--- config.mk ---
export PLATFORM = ihp-sg13g2
export DESIGN_NAME = easy_fifo_axis_out
export DESIGN_NICKNAME = d
export VERILOG_FILES = /design/src/rtl/easy_fifo_axis_out.sv
export SDC_FILE = /design/constraint.sdc
export NUM_CORES = 1
export LEC_CHECK = 0
export ABC_CLOCK_PERIOD_IN_PS = 1250
export BUFFER_PORTS_ARGS = -buffer_cell sg13g2_buf_2
export CELL_PAD_IN_SITES_DETAIL_PLACEMENT = 1
export CELL_PAD_IN_SITES_GLOBAL_PLACEMENT = 1
export CORE_MARGIN = 25
export CORE_UTILIZATION = 42
export DETAILED_ROUTE_END_ITERATION = 10
export PLACE_DENSITY = 0.9
export SETUP_SLACK_MARGIN = 0.5
export SLEW_MARGIN = 20
export SYNTH_ARGS = -nofsm -noshare
export SYNTH_HDL_FRONTEND = slang
export SYNTH_SLANG_ARGS = --single-unit
--- constraint.sdc ---
create_clock -name clk -period 1.25 [get_ports clk]
set_clock_uncertainty 0.1 [all_clocks]
set_input_delay 0.25 -clock clk [delete_from_list [all_inputs] [get_ports clk]]
set_output_delay 0.25 -clock clk [all_outputs]
set_load 0.02 [all_outputs]
--- src/rtl/easy_fifo_axis_out.sv ---
// Drains a first-word-fall-through FIFO into an AXI4-Stream master through a
// 2-entry skid buffer, framing every PKT_LEN beats with tlast.
module easy_fifo_axis_out #(
  parameter  int unsigned DWIDTH  = 32,
  parameter  int unsigned PKT_LEN = 16,
  localparam int unsigned BW      = (PKT_LEN > 1) ? $clog2(PKT_LEN) : 1
) (
  input  logic              clk,
  input  logic              rst_n,
  input  logic [DWIDTH-1:0] fifo_rd_data,
  input  logic              fifo_rd_empty,
  output logic              fifo_rd_en,
  output logic [DWIDTH-1:0] m_axis_tdata,
  output logic              m_axis_tvalid,
  output logic              m_axis_tlast,
  input  logic              m_axis_tready,
  output logic [BW-1:0]     beat_idx
);

  typedef enum logic [1:0] {
    S_EMPTY,
    S_ONE,
    S_TWO
  } state_t;

  state_t            r_state;
  state_t            w_state_nxt;

  logic [DWIDTH-1:0] r_tdata;
  logic              r_tlast;
  logic              r_tvalid;
  logic [DWIDTH-1:0] r_sdata;
  logic              r_slast;
  logic              r_svalid;
  logic [BW-1:0]     r_beat;

  logic              w_pop;
  logic              w_accept;
  logic              w_last_in;
  logic              w_load_out;
  logic              w_load_skid;
  logic              w_skid_to_out;

  // Pop depends only on skid occupancy, never on tready, so rd_en has no
  // combinational path from the downstream side.
  assign w_pop     = ~fifo_rd_empty & ~r_svalid & rst_n;
  assign w_accept  = r_tvalid & m_axis_tready;
  assign w_last_in = (r_beat == BW'(PKT_LEN - 1));

  always_comb begin
    w_state_nxt   = r_state;
    w_load_out    = 1'b0;
    w_load_skid   = 1'b0;
    w_skid_to_out = 1'b0;
    unique case (r_state)
      S_EMPTY: begin
        if (w_pop) begin
          w_state_nxt = S_ONE;
          w_load_out  = 1'b1;
        end
      end
      S_ONE: begin
        if (w_pop && w_accept) begin
          w_load_out = 1'b1;
        end else if (w_pop) begin
          w_state_nxt = S_TWO;
          w_load_skid = 1'b1;
        end else if (w_accept) begin
          w_state_nxt = S_EMPTY;
        end
      end
      S_TWO: begin
        if (w_accept) begin
          w_state_nxt   = S_ONE;
          w_skid_to_out = 1'b1;
        end
      end
      default: w_state_nxt = S_EMPTY;
    endcase
  end

  always_ff @(posedge clk or negedge rst_n) begin
    if (!rst_n) begin
      r_state  <= S_EMPTY;
      r_tvalid <= 1'b0;
      r_svalid <= 1'b0;
    end else begin
      r_state  <= w_state_nxt;
      r_tvalid <= (w_state_nxt != S_EMPTY);
      r_svalid <= (w_state_nxt == S_TWO);
    end
  end

  always_ff @(posedge clk or negedge rst_n) begin
    if (!rst_n) begin
      r_tdata <= '0;
      r_tlast <= 1'b0;
      r_sdata <= '0;
      r_slast <= 1'b0;
    end else begin
      if (w_load_out) begin
        r_tdata <= fifo_rd_data;
        r_tlast <= w_last_in;
      end else if (w_skid_to_out) begin
        r_tdata <= r_sdata;
        r_tlast <= r_slast;
      end
      if (w_load_skid) begin
        r_sdata <= fifo_rd_data;
        r_slast <= w_last_in;
      end
    end
  end

  // With PKT_LEN==1 every word is last, so the counter stays pinned at zero.
  always_ff @(posedge clk or negedge rst_n) begin
    if (!rst_n) begin
      r_beat <= '0;
    end else if (w_pop) begin
      r_beat <= w_last_in ? '0 : r_beat + BW'(1);
    end
  end

  assign fifo_rd_en    = w_pop;
  assign m_axis_tdata  = r_tdata;
  assign m_axis_tvalid = r_tvalid;
  assign m_axis_tlast  = r_tlast;
  assign beat_idx      = r_beat;

endmodule

==> results.txt, run 1 <==
----------------------------------------------------
[Logic synthesis]
  FF+latch count, synth ... 73
  Part of the Yosys area used for sequential elements ... 0.603
  Distinct cell type count of the synthesized netlist ... 20
  Synthesized netlist net count ... 244
  Synth warnings ... 1
  Main combinational cell family by area after synthesis ... multiplexers
  Mean Syn Cell Area ... 28.5 um^2
  Post-synth top area cell ... sg13g2_dfrbpq_1
  Post-synthesis simple-gate area fraction ... 0.0239
  Fraction of synthesized area in multiplexers ... 0.306
  Compound-gate portion of the synthesized area ... 0.00795
  Gate count of the mapped netlist ... 208
  Post-synthesis share of cell area spent on xor and xnor gates ... 0.00979
  Area share of the largest cell type after synthesis ... 0.603
  Dominant cells by area after synthesis ... sg13g2_dfrbpq_1 60%, sg13g2_mux2_1 31%, sg13g2_buf_16 2.3%, sg13g2_buf_8 1.6%, sg13g2_buf_4 0.98%
  Netlist Area Pre-Place ... 5930 um^2

[Drt]
  WL/cell ... 33.0 um
  Initial DRC Count ... 110
  Wire length reported by the detailed router ... 13800 um
  Highest routed layer ... Metal4
  Via density per instance ... 5.70
  Length of routed Metal3 wiring ... 5370 um
  Via count ... 2376
  Post-DRT Antenna Nets ... 0
  Detail Route Metal4 WL ... 58 um
  Number of optimization iterations in the first detailed-route pass ... 4
  Number of DRC violations after detailed routing ... 0
  Metal2 Routed Length ... 8350 um

[Setup path]
  Critical-path maximum fanout ... 4
  Critical Path Source ... r_state[1]$_DFF_PN0_
  Cell class contributing the biggest share of worst-path delay ... buffers and inverters
  Reg-to-reg critical path endpoint ... r_sdata[9]$_DFFE_PN0P_
  Category of the most critical setup path ... reg -> reg
  Required time of the critical path ... 1360 ps
  Critical path's largest stage delay ... 200 ps
  Worst Path Buf+Inv ... 6
  Reg-to-reg slack, setup ... -20 ps
  Critical path data arrival time ... 1380 ps
  Startpoint of the worst-slack reg-to-reg timing path ... r_state[1]$_DFF_PN0_
  Cell with the largest stage delay on the worst path ... sg13g2_dfrbpq_2
  Cell chain of the critical path ... buf_8, nor2b_2, buf_1, buf_2, nand3_1, buf_2, buf_8, buf_1, mux2_1
  Count of cell instances traversed by the critical path ... 9
  Nature of the critical path endpoint ... flip-flop
  Launching element type of the critical path ... flip-flop
  Worst setup path endpoint ... r_sdata[9]$_DFFE_PN0P_
  Worst reg2reg path depth ... 9

[Floorplanning]
  Top-level I/O count ... 75
  DIE AREA ... 28500 um^2
  Floorplan die height ... 169 um
  Initial standard-cell utilization of the core ... 0.429
  TAP cells ... 0
  Core Region ... 13800 um^2
  Width of the die ... 169 um
  Std-Cell Rows ... 31

[Power]
  Pwr Density ... 1200 nW/um^2
  Maximum ir drop on the vdd rail ... 15.6 mV
  Total leakage power ... 361 nW
  Power after layout ... 11.0 mW

[Global route]
  Remaining global-route overflow ... 0
  Largest net degree at the start of global routing ... 17
  Via count of the first global-routing pass ... 2593
  Antenna violations before repair ... 0
  GRT Resource Usage Total ... 0.0625
  Global-route wire length before repair ... 19300 um

[Place]
  RePlAce Congestion ... 0.521
  I/O Buffers ... 74
  Placement Setup Slack ... -44.5 ps
  DP HPWL ... 8810 um
  Placed standard-cell area ... 6810 um^2

[CTS]
  Clock edge transition at the registers on the reported setup and hold paths ... 30 ps
  Skew-Pair Late Insertion Delay ... 330 ps
  Maximum buffer depth of the clock tree ... 2
  Clock tree from TritonCTS ... done
  H-Tree Level Count ... 4
  Total CTS buffers ... 17
  Clk sink count ... 73
  Clock root buffer ... sg13g2_buf_4

[Final layout]
  Final net count ... 440
  Layout overhead on the synthesized area ... 54.1%
  Post-route core utilization ... 0.661
  Antenna Diode Count ... 0
  Fraction of final layout cells with drive strength greater than 1 ... 0.429
  Post-route cell area ... 9140 um^2

[Hold path]
  Number of cells on the worst hold path ... 2
  Hold crit path type ... in -> reg

[Timing]
  Number of max-slew violations in the final report ... 0
  Number of setup violations in the final report ... 13
  Slew Limit Headroom ... 0.901
  Final hold violations ... 0
  Max Clk Rate ... 787 MHz
  Min cycle time layout ... 1270 ps
  Max-fanout violation count ... 1
  Unrepaired setup endpoints after global routing ... true
  Slew at the pin closest to its max-slew limit ... 247 ps
  Final worst setup slack ... -20.5 ps
  Post-route clock period utilization ... 1.02

[Run status]
  Failing checks ... max-fanout violations, negative setup slack
  Result of the run ... complete, but fails checks

[Job]
  Count of max-cap constraint violations ... 0

----------------------------------------------------
==> metal layers <==
layer | vias up | track usage
Metal5 | - | 0
Metal4 | 0 | 0
Metal3 | 10 | 0.0911
Metal2 | 1149 | 0.168
Metal1 | 1217 | -
==> per-stage QoR <==
step	hold slack [ps]	setup TNS [ps]	instances
floorplan	199	0	208
global placement	184	-244	313
detailed placement	188	-356	313
CTS	0.330	0	383
global route	-2.98	-2140	417
finish	25.1	-141	417
==> logic make-up after synthesis <==
kind of cell | after synthesis
DFF | 73
xor gates and xnor gates | 4
AOI/OAI and AO/OA | 5
buffers and inverters | 12
muxes | 100
and+or+nand+nor | 14
==> repair_timing <==
item,in CTS,in global routing
endpoints found under the setup margin,141,118
resized for setup,103,29
hold buffers,2,23
pin swaps,1,4
setup buffers,36,11
hold endpoints to repair,2,36
==> power by group <==
group / internal, mW / switching, mW
logic: 2.60 / 1.27
registers: 4.84 / 0.526
clock network: 1.05 / 0.672
total: 8.50 / 2.47
==> cell type report <==
| cell class | instances | area [um^2] |
|---|---|---|
| clock buffer | 25 | 450 |
| multi-input combinational | 123 | 2080 |
| fill | 732 | 4690 |
| inverter | 1 | 5.44 |
| timing repair buffer | 188 | 2930 |
| clock inverter | 7 | 38.1 |
| sequential | 73 | 3640 |
==> flip-flops by register name (all words and copies together) (netlist names) <==
name           flops
beat_idx           4
r_state            2
r_sdata           32
m_axis_tlast       1
m_axis_tdata      32
m_axis_tvalid      1
r_slast            1
==> worst min-delay path by stage <==
| stage | from | end | slack, ps |
|---|---|---|---|
| 2_1_floorplan | r_sdata[0]$_DFFE_PN0P_ | r_sdata[0]$_DFFE_PN0P_ | 200 |
| 3_3_place_gp | beat_idx[3]$_DFFE_PN0P_ | beat_idx[3]$_DFFE_PN0P_ | 180 |
| 3_5_place_dp | beat_idx[3]$_DFFE_PN0P_ | beat_idx[3]$_DFFE_PN0P_ | 190 |
| 4_1_cts | fifo_rd_data[23] | m_axis_tdata[23]$_DFFE_PN0P_ | 0.3 |
| 5_1_grt | fifo_rd_data[31] | r_sdata[31]$_DFFE_PN0P_ | -3 |
| 6_report | fifo_rd_data[22] | r_sdata[22]$_DFFE_PN0P_ | 30 |
==> Yosys cell counts <==
cell / n
sg13g2_nand2_2: 1
sg13g2_a21oi_1: 1
sg13g2_buf_16: 3
sg13g2_nand3_1: 2
sg13g2_dfrbpq_1: 73
sg13g2_buf_4: 4
sg13g2_buf_8: 4
sg13g2_and4_1: 1
sg13g2_nand4_1: 1
sg13g2_and3_1: 1
sg13g2_nand2b_1: 1
sg13g2_o21ai_1: 3
sg13g2_xnor2_1: 3
sg13g2_a22oi_1: 1
sg13g2_inv_1: 1
sg13g2_nor2_2: 1
sg13g2_xor2_1: 1
sg13g2_nor2b_2: 2
sg13g2_nand2_1: 4
sg13g2_mux2_1: 100
==> cells in the final DEF (no fill, tap or decap) <==
cell	n
sg13g2_a22oi_1	1
sg13g2_xor2_1	1
sg13g2_dlygate4sd3_1	25
sg13g2_buf_16	10
sg13g2_nand4_1	1
sg13g2_nand3_1	2
sg13g2_a21oi_1	1
sg13g2_buf_4	5
sg13g2_o21ai_1	3
sg13g2_nand2_1	1
sg13g2_nand2b_2	1
sg13g2_inv_1	8
sg13g2_dfrbpq_2	37
sg13g2_xnor2_1	3
sg13g2_mux2_1	100
sg13g2_and3_1	1
sg13g2_nor2_2	1
sg13g2_buf_1	54
sg13g2_dfrbpq_1	36
sg13g2_nand2_2	4
sg13g2_nor2b_2	2
sg13g2_buf_8	67
sg13g2_buf_2	52
sg13g2_and4_1	1
No activity file was read; power rests on OpenSTA's default activity.
==> run 2: changes to the inputs <==
--- a/config.mk
+++ b/config.mk
@@ -12,8 +12,10 @@
 export CORE_MARGIN = 25
 export CORE_UTILIZATION = 42
 export DETAILED_ROUTE_END_ITERATION = 10
+export MAX_ROUTING_LAYER = Metal4
 export PLACE_DENSITY = 0.9
 export SETUP_SLACK_MARGIN = 0.5
+export SKIP_LAST_GASP = 1
 export SLEW_MARGIN = 20
 export SYNTH_ARGS = -nofsm -noshare
 export SYNTH_HDL_FRONTEND = slang
==> results.txt, run 2 (synthesis gave the netlist of run 1 again) <==
----------------------------------------------------
[Drt]
  WL/cell ... 33.5 um
  Post-DRT Antenna Nets ... 0
  Via count ... 2365
  Number of DRC violations after detailed routing ... 0
  Wire length reported by the detailed router ... 13900 um
  Initial DRC Count ... 76
  Via density per instance ... 5.70
  Number of optimization iterations in the first detailed-route pass ... 4

[CTS]
  Skew-Pair Late Insertion Delay ... 340 ps
  Clock edge transition at the registers on the reported setup and hold paths ... 40 ps
  Clk sink count ... 73
  Maximum buffer depth of the clock tree ... 2
  Clock root buffer ... sg13g2_buf_4
  Total CTS buffers ... 17
  H-Tree Level Count ... 4
  Clock tree from TritonCTS ... done

[Setup path]
  Launching element type of the critical path ... flip-flop
  Startpoint of the worst-slack reg-to-reg timing path ... r_state[1]$_DFF_PN0_
  Required time of the critical path ... 1370 ps
  Critical path data arrival time ... 1350 ps
  Category of the most critical setup path ... reg -> reg
  Reg-to-reg slack, setup ... 10 ps
  Nature of the critical path endpoint ... flip-flop
  Reg-to-reg critical path endpoint ... r_sdata[11]$_DFFE_PN0P_
  Critical-path maximum fanout ... 8
  Worst reg2reg path depth ... 9

[Place]
  Placed standard-cell area ... 6810 um^2
  Placement Setup Slack ... -44.5 ps
  Number of cells in the design after placement ... 313
  I/O Buffers ... 74
  DP HPWL ... 8810 um
  RePlAce Congestion ... 0.646

[Timing]
  Final hold violations ... 0
  Max Clk Rate ... 809 MHz
  Min cycle time layout ... 1240 ps
  Slew at the pin closest to its max-slew limit ... 237 ps
  Post-route clock period utilization ... 0.988
  Number of setup violations in the final report ... 0
  Tightest hold margin ... 17.5 ps
  Number of max-slew violations in the final report ... 0
  Total negative slack for setup checks ... 0 ps
  Unrepaired setup endpoints after global routing ... true
  Max-fanout violation count ... 1
  Final worst setup slack ... 14.6 ps
  Slew Limit Headroom ... 0.905

[Final layout]
  Antenna Diode Count ... 0
  Fraction of final layout cells with drive strength greater than 1 ... 0.427
  Commonest non-fill, non-tap cell in the layout ... sg13g2_mux2_1
  Commonest cells after routing, fill and taps aside ... 100 x sg13g2_mux2_1, 69 x sg13g2_buf_8, 53 x sg13g2_buf_1
  Final net count ... 438
  Layout overhead on the synthesized area ... 52.5%
  Final Instance Count excl. Fillers ... 415
  Post-route core utilization ... 0.654
  Post-route cell area ... 9040 um^2

[Floorplanning]
  DIE AREA ... 28500 um^2
  Core Region ... 13800 um^2
  Initial standard-cell utilization of the core ... 0.429
  Width of the die ... 169 um
  TAP cells ... 0
  Top-level I/O count ... 75
  Std-Cell Rows ... 31
  Floorplan die height ... 169 um

[Global route]
  Layer with the highest usage after global routing ... Metal2
  Remaining global-route overflow ... 0
  Metal4 capacity usage during global routing ... 0
  GRT Metal2 Usage ... 0.169
  Antenna violations before repair ... 0
  Largest net degree at the start of global routing ... 17
  GRT Resource Usage Total ... 0.0868
  Global-route Metal3 utilization ... 0.0903
  Global-route wire length before repair ... 19300 um
  Via count of the first global-routing pass ... 2591

[Hold path]
  Number of cells on the worst hold path ... 2
  Min-Delay Startpoint ... fifo_rd_data[0]
  End point of the worst hold path ... r_sdata[0]$_DFFE_PN0P_
  Hold crit path type ... in -> reg

[Power]
  Combinational share of power ... 0.349
  Sw power ... 2.47 mW
  Pwr Density ... 1210 nW/um^2
  Power after layout ... 10.9 mW
  Switching power as a share of total power ... 0.227
  Total leakage power ... 363 nW
  Internal power component ... 8.44 mW
  Maximum ir drop on the vdd rail ... 15.6 mV
  Clk pwr share ... 0.160
  Fraction of power consumed by sequential logic ... 0.492

[Job]
  Count of max-cap constraint violations ... 0

[Run status]
  Result of the run ... complete, but fails checks
  Failing checks ... max-fanout violations

----------------------------------------------------
## run 2: changes by cell type in the layout (fill, tap and decap cells not counted)
cell,previous run,this run
sg13g2_nand2_1,1,2
sg13g2_buf_16,10,7
sg13g2_buf_1,54,53
sg13g2_buf_8,67,69
sg13g2_nand2_2,4,3
## run 2: what timing repair did
action | 4_1_cts | 5_1_grt
endpoints found under the setup margin | 141 | 118
setup buffers | 36 | 9
hold endpoints to repair | 2 | 36
cloned | 0 | 0
pin swaps | 1 | 4
hold buffers | 2 | 23
resized for setup | 103 | 23
## run 2: layer usage
| metal | share of wire | up-vias | wire length [um] |
|---|---|---|---|
| Metal1 | - | 1210 | - |
| Metal2 | 0.60 | 1140 | 8280 |
| Metal3 | 0.40 | 15 | 5530 |
| Metal4 | 0.0063 | 0 | 87 |
| Metal5 | 0 | - | 0 |
## run 2: area by class of cell
class,count,area (um^2)
clock buffer,25,450
clock inverter,7,38.1
fill,745,4790
inverter,1,5.44
multi-input combinational,123,2070
sequential,73,3640
timing repair buffer,186,2830
## run 2: worst max-delay path, cell delays in order (launching register included)
cell	delay [ps]
sg13g2_dfrbpq_2	190
sg13g2_buf_8	70
sg13g2_nor2b_2	70
sg13g2_buf_1	90
sg13g2_buf_2	80
sg13g2_nand3_1	100
sg13g2_buf_2	110
sg13g2_buf_8	90
sg13g2_buf_16	80
sg13g2_mux2_1	130
## run 2: worst max-delay path by stage
stage | slack, ps | start | depth (start not counted) | end
5_1_grt | -40 | r_state[1]$_DFF_PN0_ | 9 | r_sdata[29]$_DFFE_PN0P_
2_1_floorplan | 50 | rst_n | 7 | r_sdata[0]$_DFFE_PN0P_
3_5_place_dp | -40 | rst_n | 5 | m_axis_tdata[23]$_DFFE_PN0P_
3_3_place_gp | -30 | rst_n | 5 | m_axis_tdata[22]$_DFFE_PN0P_
6_report | 10 | r_state[1]$_DFF_PN0_ | 9 | r_sdata[11]$_DFFE_PN0P_
4_1_cts | 50 | r_state[1]$_DFF_PN0_ | 4 | fifo_rd_en
## run 2: power groups by stage
stage,clock network (mW),registers (mW),logic (mW)
final,1.74,5.37,3.80
after global routing,1.88,5.46,4.07
after CTS,1.73,5.34,3.59
after detailed placement,0,5.18,2.45
after global placement,0,5.15,2.37
after floorplan,0,5.42,1.29
==> run 3: changes to the inputs <==
--- a/config.mk
+++ b/config.mk
@@ -6,14 +6,14 @@
 export NUM_CORES = 1
 export LEC_CHECK = 0
 export ABC_CLOCK_PERIOD_IN_PS = 1250
-export BUFFER_PORTS_ARGS = -buffer_cell sg13g2_buf_2
 export CELL_PAD_IN_SITES_DETAIL_PLACEMENT = 1
 export CELL_PAD_IN_SITES_GLOBAL_PLACEMENT = 1
 export CORE_MARGIN = 25
-export CORE_UTILIZATION = 42
+export CORE_UTILIZATION = 47
 export DETAILED_ROUTE_END_ITERATION = 10
+export DONT_BUFFER_PORTS = 1
 export MAX_ROUTING_LAYER = Metal4
-export PLACE_DENSITY = 0.9
+export PLACE_DENSITY = 0.89
 export SETUP_SLACK_MARGIN = 0.5
 export SKIP_LAST_GASP = 1
 export SLEW_MARGIN = 20
==> results.txt, run 3 (synthesis gave the netlist of run 1 again) <==
----------------------------------------------------
[Run status]
  Result of the run ... complete, but fails checks
  Failing checks ... negative hold slack, max-fanout violations

[Floorplanning]
  Core Region ... 12300 um^2
  Initial standard-cell utilization of the core ... 0.484
  Floorplan die height ... 162 um
  Top-level I/O count ... 75
  Std-Cell Rows ... 29
  TAP cells ... 0
  DIE AREA ... 26400 um^2
  Width of the die ... 162 um

[Global route]
  Global-route wire length before repair ... 17400 um
  Largest net degree at the start of global routing ... 75
  Via count of the first global-routing pass ... 2192
  Remaining global-route overflow ... 0
  Antenna violations before repair ... 0
  GRT Resource Usage Total ... 0.0868

[Timing]
  Number of max-slew violations in the final report ... 0
  Max-fanout violation count ... 1
  Slew at the pin closest to its max-slew limit ... 191 ps
  Tightest hold margin ... -80.7 ps
  Min cycle time layout ... 1160 ps
  Number of setup violations in the final report ... 0
  Slew Limit Headroom ... 0.924
  Post-route clock period utilization ... 0.931
  Final hold violations ... 73
  Max Clk Rate ... 860 MHz
  Unrepaired setup endpoints after global routing ... true

[Drt]
  Metal2 Routed Length ... 6630 um
  Initial DRC Count ... 145
  Number of optimization iterations in the first detailed-route pass ... 4
  Wire length reported by the detailed router ... 11300 um
  WL/cell ... 37.7 um
  Via count ... 1884
  Length of routed Metal3 wiring ... 4590 um
  Post-DRT Antenna Nets ... 0
  Number of DRC violations after detailed routing ... 0
  Detail Route Metal4 WL ... 61 um
  Via density per instance ... 6.30
  Highest routed layer ... Metal4

[Power]
  Pwr Density ... 1230 nW/um^2
  Power after layout ... 9.17 mW
  Total leakage power ... 351 nW
  Maximum ir drop on the vdd rail ... 7.68 mV

[Place]
  RePlAce Congestion ... 0.639
  Placed standard-cell area ... 5910 um^2
  Number of cells in the design after placement ... 217
  DP HPWL ... 7380 um
  I/O Buffers ... 0

[Final layout]
  Post-route core utilization ... 0.610
  Antenna Diode Count ... 0
  Fraction of final layout cells with drive strength greater than 1 ... 0.298
  Post-route cell area ... 7480 um^2
  Flip-flop and latch area ... 3650 um^2
  Commonest non-fill, non-tap cell in the layout ... sg13g2_mux2_1
  Multi-input logic area ... 2080 um^2
  Layout overhead on the synthesized area ... 26.0%
  Final net count ... 322
  Commonest cells after routing, fill and taps aside ... 100 x sg13g2_mux2_1, 38 x sg13g2_dfrbpq_2, 35 x sg13g2_dfrbpq_1
  Final Instance Count excl. Fillers ... 299
  Number of fill cells in the layout ... 630

[CTS]
  Clock edge transition at the registers on the reported setup and hold paths ... 30 ps
  Total CTS buffers ... 17
  Hold buffer count at cts ... 33
  H-Tree Level Count ... 4
  Skew-Pair Late Insertion Delay ... 330 ps
  Maximum buffer depth of the clock tree ... 2
  Clock tree from TritonCTS ... done
  Clk sink count ... 73
  Clock root buffer ... sg13g2_buf_4

[Setup path]
  Required time of the critical path ... 900 ps
  Critical path data arrival time ... 810 ps
  Category of the most critical setup path ... reg -> out
  Launching element type of the critical path ... flip-flop
  Critical-path maximum fanout ... 5
  Nature of the critical path endpoint ... output pin

[Hold path]
  Hold crit path type ... in -> async

[Job]
  Count of max-cap constraint violations ... 0

----------------------------------------------------
run 3: worst paths after layout:
check	from	to	slack, ps	cells after the start
worst max register to register	r_state[1]$_DFF_PN0_	r_sdata[5]$_DFFE_PN0P_	90	7
worst min-delay path	rst_n	beat_idx[0]$_DFFE_PN0P_	-80	0
worst min register to register	r_sdata[2]$_DFFE_PN0P_	r_sdata[2]$_DFFE_PN0P_	220	1
worst max-delay path	r_state[1]$_DFF_PN0_	fifo_rd_en	90	3
min in group clk	m_axis_tready	r_state[0]$_DFF_PN0_	60	3
max in group asynchronous	rst_n	r_sdata[24]$_DFFE_PN0P_	1080	0
run 3: through the flow:
stage / worst slack [ps] / setup TNS, ps
after floorplan: 46.3 / 0
after global placement: 13.9 / 0
after detailed placement: -32.7 / -341
after CTS: 78.8 / 0
after global routing: 14.9 / 0
final: 86.8 / 0
run 3: final cells by class:
| cell class | count | area share |
|---|---|---|
| Timing Repair Buffer | 70 | 0.168 |
| Clock inverter | 7 | 0.00510 |
| Sequential cell | 73 | 0.488 |
| Multi-Input combinational cell | 123 | 0.278 |
| Inverter | 1 | 0.000728 |
| Clock buffer | 25 | 0.0602 |
run 3: critical path, stage by stage, from the launching register on:
cell and delay, ps:
sg13g2_dfrbpq_2 190, sg13g2_buf_8 80, sg13g2_nor2b_2 100, sg13g2_buf_8 110
run 3: timing repair:
action,in CTS,in global routing
resized for setup,63,9
setup buffers,10,7
hold endpoints to repair,138,44
setup endpoints to repair,112,112
pin swaps,3,5
run 3: power by group:
group | internal, mW | switching [mW]
clock | 1.05 | 0.669
sequential | 4.86 | 0.877
combinational | 1.21 | 0.495
total | 7.12 | 2.04
run 3: routing by layer:
metal,vias to the layer above,GRT usage
Metal3,10,0.0894
Metal2,899,0.170
Metal4,0,0
Metal1,975,-
Metal5,-,-
